File: config.mk
export PLATFORM = asap7
export DESIGN_NAME = stall_gen_flat
export DESIGN_NICKNAME = d
export VERILOG_FILES = /design/src/rtl/stall_gen_pkg.sv /design/src/rtl/stall_gen_if.sv /design/src/rtl/stall_gen_mdu_busy_ctr.sv /design/src/rtl/stall_gen.sv /design/src/flat_wrapper.sv
export SDC_FILE = /design/constraint.sdc
export NUM_CORES = 1
export LEC_CHECK = 0
export BUFFER_PORTS_ARGS = -buffer_cell BUFx2_ASAP7_75t_R
export CORE_MARGIN = 1
export CORE_UTILIZATION = 50
export CORNER = BC
export DETAILED_ROUTE_END_ITERATION = 6
export PLACE_DENSITY_LB_ADDON = 0.08
export SYNTH_ARGS = -nofsm -noshare
export SYNTH_HDL_FRONTEND = slang
export SYNTH_SLANG_ARGS = --single-unit
File: constraint.sdc
# times in ps, capacitances in fF
create_clock -name clk -period 255 [get_ports clk]
set_clock_uncertainty 10 [all_clocks]
set_input_delay 51 -clock clk [delete_from_list [all_inputs] [get_ports clk]]
set_output_delay 51 -clock clk [all_outputs]
set_load 1 [all_outputs]
File: src/rtl/stall_gen_pkg.sv
`default_nettype none
// +--------------------------------------------------------------------+
// | stall_gen_pkg : shared pipeline widths, Tuse/Tnew codes, MDU times  |
// | rev 1.0                                                             |
// +--------------------------------------------------------------------+
package stall_gen_pkg;

   localparam int REG_W  = 5;
   localparam int TUSE_W = 2;
   localparam int TNEW_W = 2;
   localparam int CNT_W  = 4;

   typedef logic [REG_W-1:0]  reg_addr_t;
   typedef logic [TUSE_W-1:0] tuse_t;
   typedef logic [TNEW_W-1:0] tnew_t;
   typedef logic [CNT_W-1:0]  mdu_cnt_t;

   localparam tuse_t    TUSE_NONE   = 2'd3;
   localparam mdu_cnt_t MULT_CYCLES = 4'd5;
   localparam mdu_cnt_t DIV_CYCLES  = 4'd10;

   typedef struct packed {
      reg_addr_t a3;
      tnew_t     tnew;
      logic      start;
      logic      isdiv;
   } e_shadow_t;

   // A producer in E/M blocks an operand only if its value arrives after it is needed.
   function automatic logic raw_hazard(reg_addr_t x_a3, tnew_t x_tnew,
                                       reg_addr_t d_a, tuse_t d_tuse);
      return (x_a3 != '0) && (x_a3 == d_a) &&
             (d_tuse != TUSE_NONE) && (d_tuse < x_tnew);
   endfunction

endpackage
`default_nettype wire

File: src/rtl/stall_gen_if.sv
`default_nettype none
// +--------------------------------------------------------------------+
// | stall_gen_if : D-stage hazard descriptors and the stall response    |
// | rev 1.0                                                             |
// +--------------------------------------------------------------------+
interface stall_gen_if;
   import stall_gen_pkg::*;

   reg_addr_t D_A1;
   reg_addr_t D_A2;
   tuse_t     D_Tuse1;
   tuse_t     D_Tuse2;
   reg_addr_t D_A3;
   tnew_t     D_Tnew;
   logic      D_md;
   logic      D_start;
   logic      D_isdiv;
   logic      stall;

   modport master (
      output D_A1, D_A2, D_Tuse1, D_Tuse2, D_A3, D_Tnew, D_md, D_start, D_isdiv,
      input  stall
   );

   modport slave (
      input  D_A1, D_A2, D_Tuse1, D_Tuse2, D_A3, D_Tnew, D_md, D_start, D_isdiv,
      output stall
   );

endinterface
`default_nettype wire

File: src/rtl/stall_gen_mdu_busy_ctr.sv
`default_nettype none
// +--------------------------------------------------------------------+
// | mdu_busy_ctr : remaining-cycle counter for the mult/div unit        |
// | rev 1.0                                                             |
// +--------------------------------------------------------------------+
module mdu_busy_ctr
   import stall_gen_pkg::*;
(
   input  logic clk,
   input  logic reset,
   input  logic start,
   input  logic isdiv,
   output logic busy
);

   mdu_cnt_t r_cnt;

   always_ff @(posedge clk) begin
      if (reset) begin
         r_cnt <= '0;
      end else if (start) begin
         r_cnt <= isdiv ? DIV_CYCLES : MULT_CYCLES;
      end else if (r_cnt != '0) begin
         r_cnt <= r_cnt - mdu_cnt_t'(1);
      end
   end

   assign busy = (r_cnt != '0);

endmodule
`default_nettype wire

File: src/rtl/stall_gen.sv
`default_nettype none
// +--------------------------------------------------------------------+
// | stall_gen : D-stage interlock for RAW data hazards and MDU busy     |
// | rev 1.0                                                             |
// +--------------------------------------------------------------------+
module stall_gen
   import stall_gen_pkg::*;
(
   input  logic        clk,
   input  logic        reset,
   stall_gen_if.slave  bus
);

   e_shadow_t r_e;
   reg_addr_t r_m_a3;
   tnew_t     r_m_tnew;

   logic w_busy;
   logic w_hz1;
   logic w_hz2;
   logic w_mdu;
   logic w_stall;

   always_ff @(posedge clk) begin
      if (reset) begin
         r_e      <= '0;
         r_m_a3   <= '0;
         r_m_tnew <= '0;
      end else begin
         // A stalled D instruction leaves a bubble behind it in E.
         if (w_stall) begin
            r_e <= '0;
         end else begin
            r_e <= '{a3: bus.D_A3, tnew: bus.D_Tnew,
                     start: bus.D_start, isdiv: bus.D_isdiv};
         end
         r_m_a3   <= r_e.a3;
         r_m_tnew <= (r_e.tnew == '0) ? '0 : r_e.tnew - tnew_t'(1);
      end
   end

   mdu_busy_ctr u_busy (
      .clk   (clk),
      .reset (reset),
      .start (r_e.start),
      .isdiv (r_e.isdiv),
      .busy  (w_busy)
   );

   assign w_hz1 = raw_hazard(r_e.a3, r_e.tnew, bus.D_A1, bus.D_Tuse1) |
                  raw_hazard(r_m_a3, r_m_tnew, bus.D_A1, bus.D_Tuse1);
   assign w_hz2 = raw_hazard(r_e.a3, r_e.tnew, bus.D_A2, bus.D_Tuse2) |
                  raw_hazard(r_m_a3, r_m_tnew, bus.D_A2, bus.D_Tuse2);
   assign w_mdu = bus.D_md & (r_e.start | w_busy);

   assign w_stall   = w_hz1 | w_hz2 | w_mdu;
   assign bus.stall = w_stall;

endmodule
`default_nettype wire

File: src/flat_wrapper.sv
// flat-port wrapper written by rule: the top's interface ports become plain ports
module stall_gen_flat import stall_gen_pkg::*;
  (clk, reset, bus_D_A1, bus_D_A2, bus_D_Tuse1, bus_D_Tuse2, bus_D_A3, bus_D_Tnew, bus_D_md, bus_D_start, bus_D_isdiv, bus_stall);
  stall_gen_if bus_i ();
  input  logic clk;
  input  logic reset;
  input wire logic [$bits(bus_i.D_A1)-1:0] bus_D_A1;
  input wire logic [$bits(bus_i.D_A2)-1:0] bus_D_A2;
  input wire logic [$bits(bus_i.D_Tuse1)-1:0] bus_D_Tuse1;
  input wire logic [$bits(bus_i.D_Tuse2)-1:0] bus_D_Tuse2;
  input wire logic [$bits(bus_i.D_A3)-1:0] bus_D_A3;
  input wire logic [$bits(bus_i.D_Tnew)-1:0] bus_D_Tnew;
  input wire logic [$bits(bus_i.D_md)-1:0] bus_D_md;
  input wire logic [$bits(bus_i.D_start)-1:0] bus_D_start;
  input wire logic [$bits(bus_i.D_isdiv)-1:0] bus_D_isdiv;
  output wire logic [$bits(bus_i.stall)-1:0] bus_stall;
  assign bus_i.D_A1 = bus_D_A1;
  assign bus_i.D_A2 = bus_D_A2;
  assign bus_i.D_Tuse1 = bus_D_Tuse1;
  assign bus_i.D_Tuse2 = bus_D_Tuse2;
  assign bus_i.D_A3 = bus_D_A3;
  assign bus_i.D_Tnew = bus_D_Tnew;
  assign bus_i.D_md = bus_D_md;
  assign bus_i.D_start = bus_D_start;
  assign bus_i.D_isdiv = bus_D_isdiv;
  assign bus_stall = bus_i.stall;
  stall_gen u_core (.clk(clk), .reset(reset), .bus(bus_i));
endmodule
; ---- Word level (Yosys, flattened, before mapping)
; Index checks and enable logic that the tools add are counted.
[totals]
register_bits = 20
latch_bits = 0
mem_bits_rw = 0
romBits = 0
inputBits = 26
output_inout_bits = 1
elab_cells = 47
n_memories = 0
[classes]
n_addsub = 2
mul = 0
div_mod_pow = 0
magnitude_cmp = 4
n_eq_ne = 6
n_shift = 0
n_mux = 3
bitwise_logic = 6
n_reduce_logical = 19
[ops]
columns = operator, count
row1 = 5-bit == test, 4
row2 = 1-bit logical AND, 12
row3 = 4-bit 2-to-1 mux, 3
row4 = 5-bit nonzero test, 2
row5 = 2-bit less-than comparator, 4
row6 = 1-bit bitwise OR, 5
row7 = "2-bit != test, second input constant", 2
row8 = 4-bit nonzero test, 1
row9 = 2-bit OR reduction, 2
row10 = "4-bit by 1-bit subtractor with 4-bit output, second input constant", 1
row11 = 2-bit logical NOT, 1
row12 = 2-bit nonzero test, 1
row13 = "2-bit by 1-bit subtractor with 2-bit output, second input constant", 1
row14 = 1-bit AND, 1

; ---- Logic depth before layout (Yosys ltp)
; Gate-level depths: netlist of the first run.
[logic_depth]
word_depth = 8
mapped_depth = 6
mapped_depth_nobuf = 5

; ---- By module
; From an unflattened synthesis of the first run, not the netlist that was laid out.
[hier_totals]
hier_cells = 122
hier_area_um2 = 17.554
[by_module_without_submodules]
columns = module, n_inst, cells_each, area_per_inst_um2, seq_area_each_um2
row1 = stall_gen, 1, 99, 14.318, 4.666
row2 = mdu_busy_ctr, 1, 23, 3.237, 1.166

; ---- Worst setup path after synthesis of the first run
; OpenSTA, ideal clock, no wires.
[synth_timing]
kind = reg2out
startpoint = register u_core.r_e[7] in the netlist's numbering
endpoint = output bus_stall
arrival_ps = 179.7
required_ps = 194.0
slack_ps = 14.3
path_stages_with_launch = 7
n_path_buf = 1
path_cell_list = DFFHQNx1 -> AND5x1 -> OR5x1 -> OR4x1 -> OA211x2 -> BUFx6f -> NAND2x1
[synth_between]
elab_chain_cells = 7
word_cells_on_any_way = 13
classes_between = eq/ne: 2 / bitwise: 4 / reduce/logical: 7
[synth_lines]
columns = item, line
row1 = start: declaration, stall_gen.sv:14  ; e_shadow_t r_e;
row2 = start signal: assignment, stall_gen.sv:34  ; r_e <= '{a3: bus.D_A3, tnew: bus.D_Tnew,
row3 = 5-bit == test or 5-bit nonzero test (tied branches), stall_gen_pkg.sv:32  ; return (x_a3 != '0) && (x_a3 == d_a) &&
row4 = 1-bit logical AND (2 in a row), stall_gen_pkg.sv:32
row5 = 1-bit logical AND, stall_gen_pkg.sv:33  ; (d_tuse != TUSE_NONE) && (d_tuse < x_tnew);
row6 = "1-bit bitwise OR, on equally long branches", "stall_gen.sv:50, stall_gen.sv:52"
row7 = 1-bit bitwise OR * (2 in a row), stall_gen.sv:56  ; assign w_stall = w_hz1 | w_hz2 | w_mdu;
row8 = end: declaration, flat_wrapper.sv:16  ; output wire logic [$bits(bus_i.stall)-1:0] bus_stall;
; Every way passes the cells marked *; elsewhere a longest branch is shown, timed or not.

; ---- Worst setup path in the final report of the first run
[layout_timing]
startpoint = register u_core.r_e[8] in the netlist's numbering
endpoint = output bus_stall
; Same word-level chain as after synthesis.

==> impl_results.md, run 1 <==
- Outcome: finished, violations left
- Failing checks: negative setup slack
- Final Hold Fails: 0
- Fmax: 3640 MHz
- M4 wire length: 22 um
- Hold Crit Class: input port to flip-flop
- H-Tree Depth: 1
- First-pass GRT wire length: 444 um
- Die Y: 7.49 um
- Worst-margin pin slew: 51.1 ps
- HPWL Detailed: 228 um
- Uppermost routed layer: M5
- CP max FO: 3
- Worst-skew pair later-pin latency: 33 ps
- Maxcap violations: 0
- GRT Total Usage: 6.13%
- Final Util: 65.5%
- Worst setup EP type: output pin
- Slew headroom: 84.0%
- WL per Instance: 1.48 um
- Worst EP required: 194 ps
- Die Width: 7.49 um
- Clock sink total: 20
- Setup TNS: -19.8 ps
- Residual DRC count: 0
- Main flop type after synthesis: DFFHQNx1
- Most frequent cells in the layout: 28 x BUFx2, 20 x DFFHQNx1, 18 x XNOR2x2
- Congestion Overflow GR: 0
- DIE AREA: 56.0 sq um
- Synth unique cells: 25
- Max Buffers Root-to-Sink: 2
- Ys Warns: 1
- Vias in the first global route: 1085
- RSZ-0062 raised after global routing: true
- Commonest non-fill, non-tap cell in the layout: BUFx2
- DRT antenna net count: 0
- Pre-antenna DRT Iters: 2
- Max Slew Vio Count: 0
- Final setup vio count: 1
- Initial Util: 51.1%
- CTS tree: built
- Worst setup path class: flip-flop to output pin
- FF-to-FF path depth: 7
- Layout area overhead: 28.3%
- Worst Hold Depth: 2
- Vias post-DR: 1045
- Register area share after synthesis: 38.8%
- CORE AREA: 29.5 sq um
- Overall power: 0.363 mW
- CTS Buf Count: 3
- I/O pin count: 27
- P_leak: 12.9 nW
- Mapped Area: 15.0 sq um
- Fin crit share: 108%
- VDD IR max: 8.37 mV
- Cells after Synth: 101
- Diode count: 0
- Clock-pin slew on the worst setup and hold paths: 23 ps
- Filler cell count: 156
- Worst path arrival time: 214 ps
- Post-synth ARST share: 0%
- Routed wl M3: 133 um
- WL M2: 97 um
- FP Rows: 20
- GPL Wtd Cong: 0.493
- Post-layout min period: 275 ps
- Via density: 5.77
- Initial drt markers: 8
- Type of origin of the critical path: flip-flop
- Fin worst setup slack: -19.8 ps
- Yosys reg bits: 20
- Pwr per Cell Area: 18800 mW/mm^2
- Routed WL: 267 um
- Ratio of cells with drive above 1 in the final layout: 58.9%
- Number of port buffers: 26
- Syn_area_per_cell: 0.149 sq um
- Largest net degree at the start of global routing: 11
- Root buffer cell: BUFx2
- Synthesized Nets: 127
- Layout Nets: 169
[routing by layer]
metal	up-vias	global-route usage, %
M7	-	0
M6	0	0
M5	0	2.96
M4	16	2.32
M3	45	12.5
M2	544	12.1
M1	440	-
[state kept, by name, summed over array words and instances (netlist names)]
name,count
u_core.u_busy.r_cnt,4
u_core.r_m_a3,5
u_core.r_e,9
u_core.r_m_tnew,2
[cells in the mapped netlist (all sizes together), types with 2 or more instances]
cell type / count / area, sq um
NOR2: 7 / 0.612
OR2: 2 / 0.175
OA22: 3 / 0.437
AND5: 2 / 0.233
BUF: 4 / 0.365
OA211: 2 / 0.233
AO21: 2 / 0.175
XNOR2: 19 / 3.06
NAND2: 2 / 0.175
OR3: 8 / 0.700
AND4: 9 / 1.05
OR4: 3 / 0.306
AOI21: 2 / 0.233
INV: 6 / 0.262
AND3: 3 / 0.262
DFFHQN: 20 / 5.83
[final timing paths]
| path | slack, ps | startpoint | to |
|---|---|---|---|
| setup reg to reg | 53 | u_core.r_e[8]$_SDFF_PP0_ | u_core.r_e[5]$_SDFF_PP0_ |
| hold reg to reg | 35 | u_core.r_e[0]$_SDFF_PP0_ | u_core.u_busy.r_cnt[1]$_SDFFE_PP0P_ |
| setup / recovery | -20 | u_core.r_e[8]$_SDFF_PP0_ | bus_stall |
| hold / removal | 15 | bus_D_isdiv | u_core.r_e[0]$_SDFF_PP0_ |
[report_power, final]
| part | total [mW] | switching, mW | internal, mW |
|---|---|---|---|
| logic | 0.147 | 0.0546 | 0.0924 |
| clock network | 0.0500 | 0.0339 | 0.0161 |
| registers | 0.166 | 0.0181 | 0.147 |
| total | 0.363 | 0.107 | 0.256 |
[final cells by class]
type,count,area [sq um],share of cell area [%]
multi-input cells,71,8.60,44.6
inverters,6,0.262,1.36
repair buffers,41,3.22,16.7
well taps,40,1.17,6.04
flip-flops and latches,20,5.83,30.2
clock buffers,3,0.219,1.13
[cells by family after synthesis]
family	Yosys count	synth area share [%]
AO/OA/AOI/OAI	13	11.1
flip-flops	20	38.8
AND/OR/NAND/NOR	38	24.7
adder cells (fa/ha/maj)	1	0.872
XOR/XNOR	19	20.3
buffers and inverters	10	4.17
[worst max-delay path, cell delays in order (launching register included)]
cell and delay [ps]:
DFFHQNx1 46, BUFx3 17, XNOR2x2 24, OR3x1 20, OR3x1 19, OA211x2 30
NAND2x1 11, BUFx3 13
[per-stage QoR]
| step | hold WS [ps] | instance area (sq um) | worst slack [ps] | cells |
|---|---|---|---|---|
| 2_1_floorplan | 31.7 | 15.0 | 14.3 | 101 |
| 3_3_place_gp | 34.3 | 18.5 | -1.15 | 172 |
| 3_5_place_dp | 35.3 | 18.5 | -4.27 | 172 |
| 4_1_cts | 15.2 | 19.1 | -19.8 | 179 |
| 5_1_grt | 13.2 | 19.3 | -24.9 | 181 |
| 6_report | 15.4 | 19.3 | -19.8 | 181 |
[timing repair]
action | in CTS | in global routing
endpoints found under the setup margin | 1 | 1
cloned | 0 | 0
pin swaps | 11 | 0
setup buffers | 4 | 2
resized for setup | 2 | 0
endpoints found under the hold margin | 0 | 0
hold buffers | 0 | 0
No activity file was read; power rests on OpenSTA's default activity.
==> run 2, diff against run 1 <==
--- a/config.mk
+++ b/config.mk
@@ -5,12 +5,16 @@
 export SDC_FILE = /design/constraint.sdc
 export NUM_CORES = 1
 export LEC_CHECK = 0
+export ABC_CLOCK_PERIOD_IN_PS = 255
 export BUFFER_PORTS_ARGS = -buffer_cell BUFx2_ASAP7_75t_R
+export CELL_PAD_IN_SITES_DETAIL_PLACEMENT = 0
+export CELL_PAD_IN_SITES_GLOBAL_PLACEMENT = 1
 export CORE_MARGIN = 1
-export CORE_UTILIZATION = 50
+export CORE_UTILIZATION = 42
 export CORNER = BC
 export DETAILED_ROUTE_END_ITERATION = 6
 export PLACE_DENSITY_LB_ADDON = 0.08
+export REMOVE_ABC_BUFFERS = 1
 export SYNTH_ARGS = -nofsm -noshare
 export SYNTH_HDL_FRONTEND = slang
 export SYNTH_SLANG_ARGS = --single-unit
==> impl_results.md, run 2 (same netlist as run 1, synthesis figures left out) <==
- Max Buffers Root-to-Sink: 2 (unchanged)
- Final std cells w/o fill: 181 (unchanged)
- Worst setup EP type: output pin (unchanged)
- Routed WL: 262 um (was 267 um)
- Commonest non-fill, non-tap cell in the layout: BUFx2 (unchanged)
- Switching pwr: 0.105 mW (was 0.107 mW)
- Congestion Overflow GR: 0 (unchanged)
- Clock share of power: 13.7% (was 13.8%)
- DRT antenna net count: 0 (unchanged)
- Final Hold Fails: 0 (unchanged)
- Final setup vio count: 1 (unchanged)
- Worst path arrival time: 215 ps (was 214 ps)
- VDD IR max: 4.73 mV (was 8.37 mV)
- Worst Hold Depth: 2 (unchanged)
- CTS Buf Count: 3 (unchanged)
- Failing checks: negative setup slack (unchanged)
- Initial drt markers: 6 (was 8)
- Worst Setup EP: bus_stall (unchanged)
- Number of flip-flops under the largest register name: 9 (unchanged)
- Residual DRC count: 0 (unchanged)
- Largest net degree at the start of global routing: 11 (unchanged)
- Placed Instances: 174 (was 172)
- Fin worst setup slack: -21.3 ps (was -19.8 ps)
- Vias in the first global route: 1000 (was 1085)
- Slew headroom: 84.1% (was 84.0%)
- Diode count: 0 (unchanged)
- GPL Wtd Cong: 0.530 (was 0.493)
- DIE AREA: 63.8 sq um (was 56.0 sq um)
- Vias post-DR: 990 (was 1045)
- Worst-skew pair later-pin latency: 33 ps (about the same)
- Final Util: 57.5% (was 65.5%)
- Hold Path Origin: bus_D_isdiv (unchanged)
- Max Slew Vio Count: 0 (unchanged)
- Die Y: 7.99 um (was 7.49 um)
- CP max FO: 4 (was 3)
- GRT Total Usage: 5.25% (was 6.13%)
- Hold_ws: 16.2 ps (was 15.4 ps)
- Post-layout min period: 276 ps (was 275 ps)
- RSZ-0062 raised after global routing: true (unchanged)
- Maxcap violations: 0 (unchanged)
- FP Rows: 21 (was 20)
- Most flops, register: u_core.r_e (unchanged)
- Largest registers: u_core.r_e x9, u_core.r_m_a3 x5, u_core.u_busy.r_cnt x4 (unchanged)
- FF-to-FF path depth: 6 (was 7)
- Worst setup path class: flip-flop to output pin (unchanged)
- Die Width: 7.99 um (was 7.49 um)
- Pwr per Cell Area: 18600 mW/mm^2 (was 18800 mW/mm^2)
- Worst EP required: 194 ps (about the same)
- Via density: 5.47 (was 5.77)
- Setup TNS: -21.3 ps (was -19.8 ps)
- Pre-antenna DRT Iters: 2 (unchanged)
- Worst-margin pin slew: 50.8 ps (was 51.1 ps)
- R2R Setup Slk: 50 ps (was 53 ps)
- Type of origin of the critical path: flip-flop (unchanged)
- Reg2Reg Capture Point: u_core.r_e[6]$_SDFF_PP0_ (was u_core.r_e[5]$_SDFF_PP0_)
- Worst-path cell chain: XNOR2x2 > OR5x1 > OR4x1 > OA211x2 > NAND2x1 > BUFx3 (was BUFx3 > XNOR2x2 > OR3x1 > OR3x1 > OA211x2 > NAND2x1 > BUFx3)
- Most frequent cells in the layout: 28 x BUFx2, 18 x XNOR2x2, 18 x DFFHQNx1 (was 28 x BUFx2, 20 x DFFHQNx1, 18 x XNOR2x2)
- Fin crit share: 108% (about the same)
- Number of port buffers: 26 (unchanged)
- Hold Crit Class: input port to flip-flop (unchanged)
- CP startpoint: u_core.r_e[8]$_SDFF_PP0_ (unchanged)
- CP max stage cell: DFFHQNx2 (was DFFHQNx1)
- Largest stage delay on the critical path: 50 ps (was 46 ps)
- RR Startpoint: u_core.r_e[8]$_SDFF_PP0_ (unchanged)
- CTS tree: built (unchanged)
- Initial Util: 44.7% (was 51.1%)
- HPWL Detailed: 220 um (was 228 um)
- Reg power frac: 46.6% (was 45.7%)
- H-Tree Depth: 1 (unchanged)
- CORE AREA: 33.7 sq um (was 29.5 sq um)
- Root buffer cell: BUFx2 (unchanged)
- First-pass GRT wire length: 437 um (was 444 um)
- Clock sink total: 20 (unchanged)
- WL per Instance: 1.45 um (was 1.48 um)
- Layout area overhead: 28.8% (was 28.3%)
- Clock-pin slew on the worst setup and hold paths: 23 ps (about the same)
- Overall power: 0.360 mW (was 0.363 mW)
- Ratio of cells with drive above 1 in the final layout: 59.7% (was 58.9%)
- I/O pin count: 27 (unchanged)
- P_leak: 12.7 nW (was 12.9 nW)
- Outcome: finished, violations left (unchanged)
- Cts hold-fix bufs: 0 (unchanged)
- Fmax: 3620 MHz (was 3640 MHz)
- Layout Nets: 167 (was 169)
- Sw Ratio: 29.3% (was 29.4%)
- Gate power share: 39.7% (was 40.5%)
- Int Pwr: 0.255 mW (was 0.256 mW)
run 2: repair_timing:
action,in CTS,in global routing
hold endpoints to repair,0,0
gates resized for setup,4,0
endpoints found under the setup margin,1,1
pin swaps,7,5
setup buffers,3,1
run 2: worst min path at each step:
stage	to
2_1_floorplan	u_core.r_m_tnew[0]$_SDFF_PP0_
3_3_place_gp	u_core.u_busy.r_cnt[1]$_SDFFE_PP0P_
3_5_place_dp	u_core.u_busy.r_cnt[1]$_SDFFE_PP0P_
4_1_cts	u_core.r_e[0]$_SDFF_PP0_
5_1_grt	u_core.r_e[0]$_SDFF_PP0_
6_report	u_core.r_e[0]$_SDFF_PP0_
run 2: layout make-up:
cell class                      instances  area [sq um]
Multi-Input combinational cell         71          8.76
Fill cell                             174          14.3
Clock buffer                            3         0.219
Tap cell                               42          1.22
Sequential cell                        20          5.86
Inverter                                6         0.262
Timing Repair Buffer                   39          3.05
run 2: metal layers:
layer | global-route usage (%) | wire (um) | up-vias | part of all wire [%]
M5 | 1.86 | 8 | 0 | 3.1
M4 | 2.34 | 17 | 11 | 6.5
M1 | - | - | 436 | -
M2 | 12.4 | 122 | 504 | 47
M3 | 9.26 | 113 | 39 | 43
M7 | 0 | 0 | - | 0
M6 | 0 | 0 | 0 | 0
run 2: worst max-delay path: cells and delay by family (launching register included):
| family | cells | cell delay, ps |
|---|---|---|
| compound gates | 1 | 30 |
| xor+xnor | 1 | 27 |
| buf+inv | 1 | 13 |
| flops | 1 | 50 |
| simple gates | 3 | 61 |
run 2: power by group through the flow:
stage / registers, mW / logic, mW / clock network (mW)
final: 0.168 / 0.143 / 0.0493
after global routing: 0.169 / 0.149 / 0.0525
after CTS: 0.168 / 0.143 / 0.0504
after detailed placement: 0.172 / 0.135 / 0
after global placement: 0.172 / 0.134 / 0
after floorplan: 0.172 / 0.102 / 0
run 2: per-stage QoR:
step / area [sq um] / worst slack [ps]
3_5_place_dp: 18.6 / -2.57
6_report: 19.4 / -21.3
2_1_floorplan: 14.7 / 17.6
3_3_place_gp: 18.6 / -2.59
4_1_cts: 19.3 / -24.6
5_1_grt: 19.4 / -26.0
==> run 3, diff against run 2 <==
--- a/config.mk
+++ b/config.mk
@@ -5,7 +5,7 @@
 export SDC_FILE = /design/constraint.sdc
 export NUM_CORES = 1
 export LEC_CHECK = 0
-export ABC_CLOCK_PERIOD_IN_PS = 255
+export ABC_CLOCK_PERIOD_IN_PS = 315
 export BUFFER_PORTS_ARGS = -buffer_cell BUFx2_ASAP7_75t_R
 export CELL_PAD_IN_SITES_DETAIL_PLACEMENT = 0
 export CELL_PAD_IN_SITES_GLOBAL_PLACEMENT = 1
==> constraint.sdc (replaced) <==
# times in ps, capacitances in fF
create_clock -name clk -period 315 [get_ports clk]
set_clock_uncertainty 10 [all_clocks]
set_input_delay 63 -clock clk [delete_from_list [all_inputs] [get_ports clk]]
set_output_delay 63 -clock clk [all_outputs]
set_load 1 [all_outputs]
==> impl_results.md, run 3 (same netlist as run 1, synthesis figures left out) <==
- Worst-skew pair later-pin latency: 33 ps (about the same)
- Worst setup path class: flip-flop to output pin (unchanged)
- M4 wire length: 20 um (was 17 um)
- Root buffer cell: BUFx2 (unchanged)
- M4 Track Usage GR: 2.41% (was 2.34%)
- Slew headroom: 83.6% (was 84.1%)
- Worst path top cell family by delay: simple AND/OR/NAND/NOR gates (unchanged)
- Final Hold Fails: 0 (unchanged)
- Vias post-DR: 983 (was 990)
- M3 usage: 8.82% (was 9.26%)
- Maxcap violations: 0 (unchanged)
- DIE AREA: 63.8 sq um (unchanged)
- VDD IR max: 4.07 mV (was 4.73 mV)
- Fin worst setup slack: 16.4 ps (was -21.3 ps)
- Routed WL: 255 um (was 262 um)
- M2 Use GR: 12.4% (about the same)
- Initial drt markers: 5 (was 6)
- Largest registers: u_core.r_e x9, u_core.r_m_a3 x5, u_core.u_busy.r_cnt x4 (unchanged)
- Worst-path cell chain: AND5x1 > OR5x1 > OR4x1 > OA211x2 > NAND2x1 > BUFx2 (was XNOR2x2 > OR5x1 > OR4x1 > OA211x2 > NAND2x1 > BUFx3)
- GPL Wtd Cong: 0.508 (was 0.530)
- WL M2: 117 um (was 122 um)
- CTS Buf Count: 3 (unchanged)
- Diode count: 0 (unchanged)
- HPWL Detailed: 214 um (was 220 um)
- Cts hold-fix bufs: 0 (unchanged)
- Worst-margin pin slew: 52.5 ps (was 50.8 ps)
- Layout area overhead: 20.9% (was 28.8%)
- Clock-pin slew on the worst setup and hold paths: 22 ps (was 23 ps)
- Fin crit share: 94.8%
- Residual DRC count: 0 (unchanged)
- Die Y: 7.99 um (unchanged)
- H-Tree Depth: 1 (unchanged)
- WL per Instance: 1.50 um (was 1.45 um)
- I/O pin count: 27 (unchanged)
- Ratio of cells with drive above 1 in the final layout: 53.9% (was 59.7%)
- CP bufs+invs: 1 (unchanged)
- CORE AREA: 33.7 sq um (unchanged)
- Die Width: 7.99 um (unchanged)
- Largest stage delay on the critical path: 52 ps (was 50 ps)
- Max Slew Vio Count: 0 (unchanged)
- DRT antenna net count: 0 (unchanged)
- Fmax: 3350 MHz
- RSZ-0062 raised after global routing: false (was true)
- CTS tree: built (unchanged)
- Pre-antenna DRT Iters: 2 (unchanged)
- Most flops, register: u_core.r_e (unchanged)
- R2R Setup Slk: 100 ps (was 50 ps)
- FP Rows: 21 (unchanged)
- Hold Path Origin: bus_D_A3[0] (was bus_D_isdiv)
- Place WS: 32.6 ps (was -2.57 ps)
- Setup TNS: 0 ps (was -21.3 ps)
- Number of port buffers: 26 (unchanged)
- Hold Crit Class: input port to flip-flop (unchanged)
- GRT Total Usage: 5.24% (was 5.25%)
- CP startpoint: u_core.r_e[7]$_SDFF_PP0_ (was u_core.r_e[8]$_SDFF_PP0_)
- Busiest layer in global routing: M2 (unchanged)
- Post-layout min period: 299 ps
- Number of flip-flops under the largest register name: 9 (unchanged)
- Setup bufs post-CTS: 0 (was 3)
- CP max FO: 4 (unchanged)
- Worst EP required: 242 ps (was 194 ps)
- Final setup vio count: 0 (was 1)
- Max Buffers Root-to-Sink: 2 (unchanged)
- Vias in the first global route: 972 (was 1000)
- Worst path arrival time: 226 ps (was 215 ps)
- Routed wl M3: 106 um (was 113 um)
- Type of origin of the critical path: flip-flop (unchanged)
- P_leak: 11.4 nW (was 12.7 nW)
- Via density: 5.78 (was 5.47)
- Commonest non-fill, non-tap cell in the layout: BUFx2 (unchanged)
- Congestion Overflow GR: 0 (unchanged)
- CP max stage cell: DFFHQNx1 (was DFFHQNx2)
- Worst setup EP type: output pin (unchanged)
- Layout Nets: 156 (was 167)
- First-pass GRT wire length: 428 um (was 437 um)
- Outcome: complete, no violations (was finished, violations left)
- RR Startpoint: u_core.r_e[7]$_SDFF_PP0_ (was u_core.r_e[8]$_SDFF_PP0_)
- Hold_ws: 28.0 ps (was 16.2 ps)
- Most frequent cells in the layout: 29 x BUFx2, 20 x DFFHQNx1, 18 x XNOR2x2 (was 28 x BUFx2, 18 x XNOR2x2, 18 x DFFHQNx1)
- Post-cts repair resize count: 0 (was 4)
- Pwr per Cell Area: 15300 mW/mm^2 (was 18600 mW/mm^2)
- Clock sink total: 20 (unchanged)
- Largest net degree at the start of global routing: 11 (unchanged)
- Initial Util: 44.7% (unchanged)
## run 3: path summary, 6_finish.rpt
kind / endpoint / cells after the start
setup / recovery: bus_stall / 6
hold / removal: u_core.r_e[4]$_SDFF_PP0_ / 2
hold reg to reg: u_core.u_busy.r_cnt[1]$_SDFFE_PP0P_ / 1
setup reg to reg: u_core.r_e[6]$_SDFF_PP0_ / 6
## run 3: report_power, final
| part | internal (mW) | switching (mW) | leakage, nW |
|---|---|---|---|
| Sequential | 0.119 | 0.0179 | 3.25 |
| Clock | 0.0131 | 0.0270 | 0.130 |
| Combinational | 0.0644 | 0.0376 | 8.02 |
## run 3: final cells by class
| type | count | area [sq um] |
|---|---|---|
| fill | 178 | 15.5 |
| multi-input combinational | 71 | 8.59 |
| sequential | 20 | 5.83 |
| timing repair buffer | 28 | 2.07 |
| tap | 42 | 1.22 |
| inverter | 6 | 0.262 |
| clock buffer | 3 | 0.219 |
## run 3: per-layer routing
metal | part of all wire [%] | vias up
M7 | 0 | -
M6 | 0 | 0
M5 | 4.3 | 0
M4 | 7.8 | 12
M3 | 42 | 47
M2 | 46 | 510
M1 | - | 414
## run 3: worst register-to-register path: cells and delay by family, from the launching register on
kind,cells,stage delay (ps)
compound gates,1,30
buf+inv,1,20
flops,1,52
simple gates,4,103
## run 3: per-stage QoR
| stage | util [%] | area (sq um) | total power [mW] | std cells |
|---|---|---|---|---|
| finish | 54.0 | 18.2 | 0.279 | 170 |
| global placement | 53.4 | 18.0 | 0.243 | 167 |
| detailed placement | 53.4 | 18.0 | 0.244 | 167 |
| CTS | 54.0 | 18.2 | 0.281 | 170 |
| floorplan | - | 14.7 | 0.222 | 97 |
| global route | 54.0 | 18.2 | 0.289 | 170 |
